<file path="config.mk">
export PLATFORM = asap7
export DESIGN_NAME = branch_check_queue
export DESIGN_NICKNAME = d
export VERILOG_FILES = /design/src/rtl/branch_check_queue.sv
export SDC_FILE = /design/constraint.sdc
export NUM_CORES = 1
export LEC_CHECK = 0
export BUFFER_PORTS_ARGS = -buffer_cell BUFx3_ASAP7_75t_R
export CAP_MARGIN = 10
export CORE_MARGIN = 1
export CORE_UTILIZATION = 60
export CORNER = BC
export CTS_CLUSTER_SIZE = 40
export DETAILED_ROUTE_END_ITERATION = 7
export GPL_ROUTABILITY_DRIVEN = 0
export MAX_ROUTING_LAYER = M5
export PLACE_DENSITY = 0.9
export REMOVE_ABC_BUFFERS = 1
export SLEW_MARGIN = 20
export SYNTH_ARGS = -nofsm -noshare
export SYNTH_HDL_FRONTEND = slang
export SYNTH_SLANG_ARGS = --single-unit
</file>
<file path="constraint.sdc">
# times in ps, capacitances in fF
create_clock -name clk -period 815 [get_ports clk]
set_input_delay 81.5 -clock clk [delete_from_list [all_inputs] [get_ports clk]]
set_output_delay 81.5 -clock clk [all_outputs]
set_load 1 [all_outputs]
</file>
<file path="src/rtl/branch_check_queue.sv">
// In-order queue of fetch-time branch predictions, checked against execute-time
// resolution; flushes and redirects on a mispredict and keeps perf counters.
module branch_check_queue #(
    parameter  int DEPTH = 8,
    localparam int PTR_W = $clog2(DEPTH)
) (
    input  logic             clk,
    input  logic             rst,
    input  logic             push,
    input  logic [31:0]      push_pc,
    input  logic             push_pred_taken,
    input  logic [31:0]      push_pred_target,
    output logic             full,
    output logic             empty,
    output logic [PTR_W:0]   count,
    input  logic             pop,
    input  logic [6:0]       exec_opcode,
    input  logic [31:0]      exec_pc,
    input  logic             exec_br_en,
    input  logic [31:0]      exec_target,
    output logic             mispredict,
    output logic [31:0]      redirect_pc,
    output logic             pc_mismatch,
    output logic [31:0]      n_ctrl,
    output logic [31:0]      n_mispred
);
    localparam logic [6:0] OP_BR   = 7'b1100011;
    localparam logic [6:0] OP_JAL  = 7'b1101111;
    localparam logic [6:0] OP_JALR = 7'b1100111;

    typedef struct packed {
        logic [31:0] pc;
        logic        pred_taken;
        logic [31:0] pred_target;
    } entry_t;

    entry_t           mem [DEPTH];
    entry_t           hd;
    logic [PTR_W-1:0] head, tail;
    logic             pop_v, push_v, is_ctrl, actual_taken, miss;
    logic [31:0]      actual_next, pred_next;

    assign full  = (count == (PTR_W+1)'(DEPTH));
    assign empty = (count == '0);
    assign pop_v  = pop & ~empty;
    assign push_v = push & (~full | pop_v);
    assign hd     = mem[head];

    always_comb begin
        is_ctrl      = (exec_opcode == OP_BR) || (exec_opcode == OP_JAL) || (exec_opcode == OP_JALR);
        actual_taken = (exec_opcode == OP_BR) ? exec_br_en : is_ctrl;
        actual_next  = actual_taken ? exec_target : exec_pc + 32'd4;
        pred_next    = hd.pred_taken ? hd.pred_target : hd.pc + 32'd4;
        miss         = pop_v && (actual_next != pred_next);
    end

    // Storage is never cleared; a push in a flush cycle is on the wrong path.
    always_ff @(posedge clk) begin
        if (!rst && push_v && !miss)
            mem[tail] <= '{pc: push_pc, pred_taken: push_pred_taken, pred_target: push_pred_target};
    end

    always_ff @(posedge clk) begin
        if (rst) begin
            head        <= '0;
            tail        <= '0;
            count       <= '0;
            mispredict  <= 1'b0;
            redirect_pc <= '0;
            pc_mismatch <= 1'b0;
            n_ctrl      <= '0;
            n_mispred   <= '0;
        end else begin
            mispredict  <= miss;
            pc_mismatch <= pop_v && (hd.pc != exec_pc);
            if (miss)
                redirect_pc <= actual_next;
            if (pop_v && is_ctrl)
                n_ctrl <= n_ctrl + 32'd1;
            if (miss)
                n_mispred <= n_mispred + 32'd1;
            if (miss) begin
                head  <= '0;
                tail  <= '0;
                count <= '0;
            end else begin
                if (pop_v)
                    head <= head + 1'b1;
                if (push_v)
                    tail <= tail + 1'b1;
                count <= count + (PTR_W+1)'(push_v) - (PTR_W+1)'(pop_v);
            end
        end
    end
endmodule
</file>
# After elaboration in Yosys (flattened, before gate mapping)
# Memories as Yosys holds them, arrays and structs flattened. A register that Yosys moved wholly into a read port is not among the register bits.
# Index checks and enable logic that the tools add are counted.
[totals]
ff_bits = 108
ram_bits = 520
in_bits = 141
output_inout_bits = 104
elab_cells = 46
mem_count = 1
[mem_list]
columns = ["memory", "words", "word_bits", "rd", "rd_clocked_by_memory_dff", "write_ports", "line", "text"]
rows = [
  ["mem", 8, 65, 1, 1, 1, "37", "entry_t mem [DEPTH];"],
]
[op_classes]
addsub = 8
n_eq_ne = 6
mux = 7
n_bitwise = 5
reduce_logical = 11
[op_table]
columns = ["operator", "n"]
rows = [
  ["$add 32x1->32 const B", 2],
  ["$add 32x3->32 const B", 2],
  ["$mux 32", 2],
  ["$ne 32x32->1", 2],
  ["$eq 7x7->1 const B", 3],
  ["$add 3x1->3 const B", 2],
  ["$mux 3", 2],
  ["$logic_and 1x1->1", 5],
  ["$add 4x1->4", 1],
  ["$eq 4x4->1 const B", 1],
  ["$logic_not 4->1", 1],
  ["$sub 4x1->4", 1],
  ["$mux 1", 3],
  ["$and 1x1->1", 2],
  ["$logic_not 1->1", 2],
  ["$logic_or 1x1->1", 2],
  ["$not 1->1", 2],
  ["$reduce_or 2->1", 1],
  ["$or 1x1->1", 1],
]

# Longest topological paths before layout
# Gate-level depths: netlist of the first run.
[logic_depth]
word_depth = 11
mapped_depth = 21
ltp_nobuf = 14

# Worst setup path after synthesis of the first run
# OpenSTA, ideal clock, no wires.
[synth_timing]
path_type = "in2reg"
startpoint = "input exec_pc[11]"
endpoint = "memory mem[5][44] (netlist name)"
setup_ps = 15.0
arrival_time_ps = 480.7
required_ps = 800.0
slack_ps = 319.2
stages = 17
path_buffers = 4
path_cell_list = "BUFx3 -> AND5x2 -> AND3x1 -> AND5x1 -> AND3x1 -> AND5x1 -> AOI221x1 -> AND5x1 -> AOI21x1 -> AND5x1 -> AND4x1 -> NAND3x2 -> BUFx6f -> AOI21x1 -> BUFx4f -> BUFx4f -> OA21x2"
[synth_via]
elab_chain_cells = 8
[synth_rtl]
columns = ["element", "line", "text"]
rows = [
  ["from (decl)", "18", "input logic [31:0] exec_pc,"],
  ["$add 32x3->32", "52", "actual_next = actual_taken ? exec_target : exec_pc + 32'd4;"],
  ["$mux 32", "52", ""],
  ["$ne 32x32->1", "54", "miss = pop_v && (actual_next != pred_next);"],
  ["$logic_and 1x1->1", "54", ""],
  ["$logic_not 1->1", "59", "if (!rst && push_v && !miss)"],
  ["$logic_and 1x1->1", "59", ""],
  ["$mux 1", "59", ""],
  ["$mux 1 (implied by the code)", "60", "mem[tail] <= '{pc: push_pc, pred_taken: push_pred_taken, pred_target: push_pred_target};"],
  ["to (decl)", "37", ""],
]
# No other way between the ends.

==> flow_metrics.tcl, run 1 <==
set metrics [dict create \
    status "finished, final reports clean" \
    utilization_pct 62.15 \
    die_y_um 33.21 \
    drive_above_1_share_pct 46.97 \
    n_fill_cell 4022 \
    drt-m2-wl_mm 4.479 \
    wire_per_inst_um 3.227 \
    final.setup.tns_ps 0 \
    num_rows 115 \
    cp_slowest_cell "DFFHQNx3" \
    synth_top_area_share_pct 31.49 \
    timing.fmax_ghz 1.406 \
    finalCritPeriodShare_pct 87.25 \
    die_area_um2 1103 \
    grt_pass1_vias 35750 \
    slew_headroom_pct 11.91 \
    crit_path_end_kind "flip-flop" \
    clk_latency_ps 76 \
    hold_viol 0 \
    io_pins 245 \
    fin_area_um2 601.3 \
    port_buffers 244 \
    yosysMostFrequentCell "INVx1" \
    drt_wl_total_mm 14.41 \
    path_cells "BUFx6f -> OA211x2 -> OR3x1 -> OA211x2 -> AND5x1 -> AND3x1 -> AND2x2 -> OR4x1 -> AND5x1 -> AND4x1 -> NAND3x2 -> BUFx6f -> BUFx16f -> AO211x2 -> OA21x2" \
    rsz0062_at_grt "no" \
    synthFlopType "DFFHQNx1" \
    path_buf_inv 3 \
    root_buffer "BUFx8" \
    crit_fanout 79 \
    period_needed_ps 711.1 \
    grt_max_degree 114 \
    finalSetupViolations 0 \
    syn-cell-area_um2 584.4 \
    cap_violations 0 \
    multi_input_area_um2 335.7 \
    yosys.area.top_type "DFFHQNx1" \
    synth.distinct_cells 43 \
    cts_setup_buffers 0 \
    ir_drop_uv 4463 \
    whs_ps 32.40 \
    clock_sinks 631 \
    cts.repair.resized 0 \
    max_stage_delay_ps 80 \
    antenna_cells 0 \
    synthArstFlopShare_pct 0 \
    post_dp_cell_area_um2 585.1 \
    crit_arrival_ps 772 \
    seq_area_um2 184.1 \
    dp_hpwl_mm 9.221 \
    numCtsBuffers 34 \
    yosys_register_bits 631 \
    fp.coreArea_um2 967.5 \
    powerDensity_nw_per_um2 9188 \
    power_leakage_nw 374.9 \
    synthTopCellsByArea "DFFHQNx1 (31%), AO211x2 (21%), OA21x2 (9.9%), OA211x2 (5.0%), INVx1 (4.9%)" \
    dr_wl_m4_mm 2.392 \
    area_delta_synth_final_pct 2.892 \
    avgSynthCellArea_um2 0.1373 \
    hold_class "primary input to flip-flop" \
    finalNetCount 4293 \
    start_util_pct 60.41 \
    worstPathRequired_ps 876 \
    cts_max_level 2 \
    drtIter0Drc 1095 \
    worstMarginPinSlew_ps 281.9 \
    cts_tree "built" \
    cts.clk_slew.worst_paths_ps 18 \
    vias 40820 \
    ant_nets 0 \
    use_m4_pct 4.330 \
    synth_common_cells "INVx1 (656), DFFHQNx1 (631), OA21x2 (567)" \
    grtUsageTotal_pct 19.35 \
    m3_length_mm 6.933 \
    report.final.slew_viol_count 0 \
    path_class "flip-flop to flip-flop" \
    via_per_inst 9.141 \
    syn-instance-count 4255 \
    grt_overflow 0 \
    grtUsagem3_pct 30.31 \
    critical-path-top-delay-family "simple AND/OR/NAND/NOR gates" \
    worstSetupStartpointType "flip-flop" \
    dp_cells 4400 \
    drtPass1Iterations 4 \
    top_usage_layer "M2" \
    stdcell_count 4465 \
    synth-seq-area-share_pct 31.49 \
    finClkSkew_ps 10.18 \
    use_m2_pct 33.85 \
    grt_first_pass_wirelength_mm 20.87 \
    clk_path_buf_depth 3 \
    holdBufCountCts 0 \
    remaining_drc_errors 0 \
    ys_warn_count 1 \
    fp.dieW_um 33.21 \
]
==> worst register-to-register path, stage by stage (launching register included) <==
cell,delay [ps]
DFFHQNx3,80
BUFx6f,38
OA211x2,134
OR3x1,27
OA211x2,39
AND5x1,21
AND3x1,27
AND2x2,26
OR4x1,24
AND5x1,18
AND4x1,22
NAND3x2,56
BUFx6f,38
BUFx16f,60
AO211x2,72
OA21x2,16
==> placed cells by master, fill, tap and decap left out, types with 23 or more instances in the layout <==
master,synthesis,final
AND2x2,62,62
AO211x2,524,524
BUFx16f,0,35
AND5x1,29,29
XNOR2x2,95,95
OA211x2,253,253
BUFx3,52,288
XOR2x2,25,25
AND3x1,90,90
AO32x1,23,23
AND4x1,41,41
DFFHQNx1,631,628
OR4x1,46,44
NOR2x1,60,59
OR3x1,137,137
OA21x2,567,567
NAND2x1,301,301
INVx1,656,655
NOR3x1,25,25
AO21x1,79,79
==> path summary, 6_finish.rpt <==
check / cells past startpoint / start / to / slack, ps
setup reg to reg: 15 / flip-flop / mem[2][36] / 104
setup / recovery: 15 / flip-flop / mem[2][36] / 104
hold / removal: 3 / push_pred_target[19] / mem[0][19] / 32
hold reg to reg: 1 / redirect_pc[10] / redirect_pc[10] / 36
==> routing by layer <==
metal / vias up / share of wire [%]
M4: 389 / 17
M2: 22110 / 31
M1: 14520 / -
M7: - / 0
M5: 0 / 4.2
M3: 3796 / 48
M6: 0 / 0
==> layout make-up <==
| type | count | area share (%) |
|---|---|---|
| Clock buffer | 54 | 2.384 |
| Clock inverter | 8 | 0.1455 |
| Inverter | 658 | 4.794 |
| Multi-Input combinational cell | 2515 | 55.83 |
| Sequential cell | 631 | 30.61 |
| Tap cell | 288 | 1.397 |
| Timing Repair Buffer | 311 | 4.835 |
==> report_power, final <==
group	total (mW)	internal [mW]	switching, mW
Clock	0.930	0.496	0.434
Sequential	1.95	1.76	0.189
Combinational	2.65	1.31	1.34
==> through the flow <==
stage          setup slack [ps]  power [mW]
3_5_place_dp              142.4       4.546
2_1_floorplan             -1853       3.672
5_1_grt                   118.4       5.607
6_report                  103.9       5.525
4_1_cts                   159.9       5.444
3_3_place_gp              158.7       4.506
==> state kept, by name (all words and copies together) (netlist names), 3 cells and up, named ones only <==
signal and count:
count 4, head 3, mem 520, n_ctrl 32
n_mispred 32, redirect_pc 32, tail 3
==> logic make-up after synthesis <==
kind of cell / share of synthesized area (%)
AO/OA/AOI/OAI: 40.42
buffers and inverters: 11.10
AND/OR/NAND/NOR: 13.64
flip-flops: 31.49
XOR/XNOR: 3.323
adder cells (fa/ha/maj): 0.03493
Power figures use the tool's default switching activity.
==> inputs of run 2 (changes only) <==
Settings changed: CELL_PAD_IN_SITES_DETAIL_PLACEMENT from default to 2, CELL_PAD_IN_SITES_GLOBAL_PLACEMENT from default to 2, CORE_UTILIZATION 60 to 46, PLACE_DENSITY 0.9 to 0.95.
==> run 2 against run 1 <==
The run now ends with max-slew violations unresolved. Cell count rose by 1.0%. Core utilization fell by 14 points. Routed wire length rose by 29%. Sequential power barely moved. Hold slack got worse by 0.65 ps. Non-clock buffer count rose by 6. Critical path type unchanged. Largest power group unchanged. Highest routed layer unchanged.
==> flow_metrics.tcl, run 2 (synthesized netlist as in run 1, its figures left out) <==
set metrics [dict create \
    remaining_drc_errors 0 \
    fp.dieW_um 37.64 \
    internal_power_mw 3.548 \
    area_delta_synth_final_pct 3.119 \
    setup_ws_ps 74.73 \
    path_cells "BUFx6f -> OR3x1 -> NAND2x1 -> BUFx3 -> AND4x1 -> AO211x2 -> XOR2x2 -> AND4x1 -> AND5x1 -> AND5x2 -> NAND3x2 -> BUFx3 -> BUFx24 -> AO211x2 -> OA21x2" \
    finalCritPeriodShare_pct 90.83 \
    grt_first_pass_wirelength_mm 26.29 \
    mostFrequentLayoutCells "INVx1 (654), DFFHQNx1 (628), OA21x2 (567)" \
    worstSetupStartpointType "flip-flop" \
    numCtsBuffers 36 \
    violations "max-slew violations" \
    crit_arrival_ps 809 \
    finalNetCount 4301 \
    vias 42600 \
    seqPwrFrac_pct 34.7 \
    dp_hpwl_mm 11.52 \
    finClkSkew_ps 10.28 \
    grt_max_degree 104 \
    wire_per_inst_um 4.115 \
    power_frac_clock_pct 16.4 \
    grt_pass1_vias 39310 \
    cp_slowest_cell "OR3x1" \
    clk_path_buf_depth 3 \
    cap_violations 0 \
    drtPass1Iterations 7 \
    largest_reg_flops 520 \
    fp.coreArea_um2 1259 \
    worstPathRequired_ps 884 \
    root_buffer "BUFx8" \
    die_area_um2 1417 \
    antenna_cells 0 \
    grt_overflow 0 \
    rsz0062_at_grt "no" \
    report.final.slew_viol_count 77 \
    io_pins 245 \
    cts.repair.resized 0 \
    switching_power_mw 2.100 \
    cts_setup_buffers 0 \
    critical-path-top-delay-family "simple AND/OR/NAND/NOR gates" \
    cts_max_level 2 \
    p_sw_share_pct 37.18 \
    hold_viol 0 \
    crit_path_end_kind "flip-flop" \
    holdBufCountCts 0 \
    start_util_pct 46.43 \
    ant_nets 0 \
    crit_fanout 92 \
    layout_commonest_cell "INVx1" \
    power_leakage_nw 375.9 \
    preCtsSetupSlack_ps 173.2 \
    powerDensity_nw_per_um2 9374 \
    path_class "flip-flop to flip-flop" \
    slew_headroom_pct -28.26 \
    comb_power_share_pct 48.8 \
    grtUsageTotal_pct 19.53 \
    utilization_pct 47.88 \
    die_y_um 37.64 \
    worstMarginPinSlew_ps 410.4 \
    timing.fmax_ghz 1.351 \
    clk_latency_ps 77 \
    power_mw 5.649 \
    period_needed_ps 740.3 \
    via_per_inst 9.444 \
    path_buf_inv 4 \
    max_stage_delay_ps 69 \
    drt_wl_total_mm 18.56 \
    clock_sinks 631 \
    finalSetupViolations 0 \
    drive_above_1_share_pct 47.07 \
    regMostFlops "mem" \
    hold_class "primary input to flip-flop" \
    num_rows 131 \
    ir_drop_uv 3467 \
    drtIter0Drc 797 \
    cts.clk_slew.worst_paths_ps 22 \
    port_buffers 244 \
    status "finished, violations left" \
    cts_tree "built" \
]
==> run 2: changes by cell type in the layout (fill, tap and decap cells not counted), sizes merged <==
cell,previous run,this run
BUF,365,370
INV,665,667
CKINVDC,1,0
==> run 2: final timing paths <==
check,cells after the start,startpoint,slack (ps),endpoint
setup / recovery,15,flip-flop,75,mem[2][60]
hold / removal,3,push_pc[22],32,mem[2][55]
hold reg to reg,1,redirect_pc[8],36,redirect_pc[8]
setup reg to reg,15,flip-flop,75,mem[2][60]
==> run 2: layer usage <==
metal	wire [um]	track usage, %	vias to the layer above	part of all wire, %
M2	6566	33.36	24760	35
M5	527	2.748	0	2.8
M6	0	-	0	0
M3	9450	32.77	2962	51
M4	2019	3.582	341	11
M1	-	-	14530	-
M7	0	-	-	0
==> run 2: area by class of cell <==
| class | instances | area (um^2) |
|---|---|---|
| Fill cell | 7217 | 656.1 |
| Multi-Input combinational cell | 2515 | 335.7 |
| Sequential cell | 631 | 184.1 |
| Timing Repair Buffer | 317 | 29.77 |
| Inverter | 658 | 28.84 |
| Clock buffer | 53 | 13.87 |
| Tap cell | 328 | 9.564 |
| Clock inverter | 9 | 0.7873 |
==> run 2: power groups by stage <==
stage	Sequential (mW)	Combinational, mW	Clock, mW
4_1_cts	1.96	2.69	0.924
3_3_place_gp	1.98	2.58	0
6_report	1.96	2.76	0.929
3_5_place_dp	1.99	2.64	0
2_1_floorplan	1.86	1.81	0
5_1_grt	1.97	2.80	0.956
==> run 2: per-stage QoR <==
step	instances	setup TNS [ps]	cell area [um^2]	hold WS, ps
after floorplan	3804	-1083080	548.4	34.38
after global placement	4447	0	587.4	35.44
after CTS	4509	0	602.0	23.81
after detailed placement	4447	0	587.4	35.84
after global routing	4511	0	602.6	26.20
final	4511	0	602.6	31.75
==> run 2: worst reg2reg max path, delay by kind of cell, from the launching register on <==
family	cells	stage delay, ps
AND/OR/NAND/NOR	7	337
XOR/XNOR	1	25
buffers and inverters	4	154
flip-flops	1	66
AO/OA/AOI/OAI	3	152
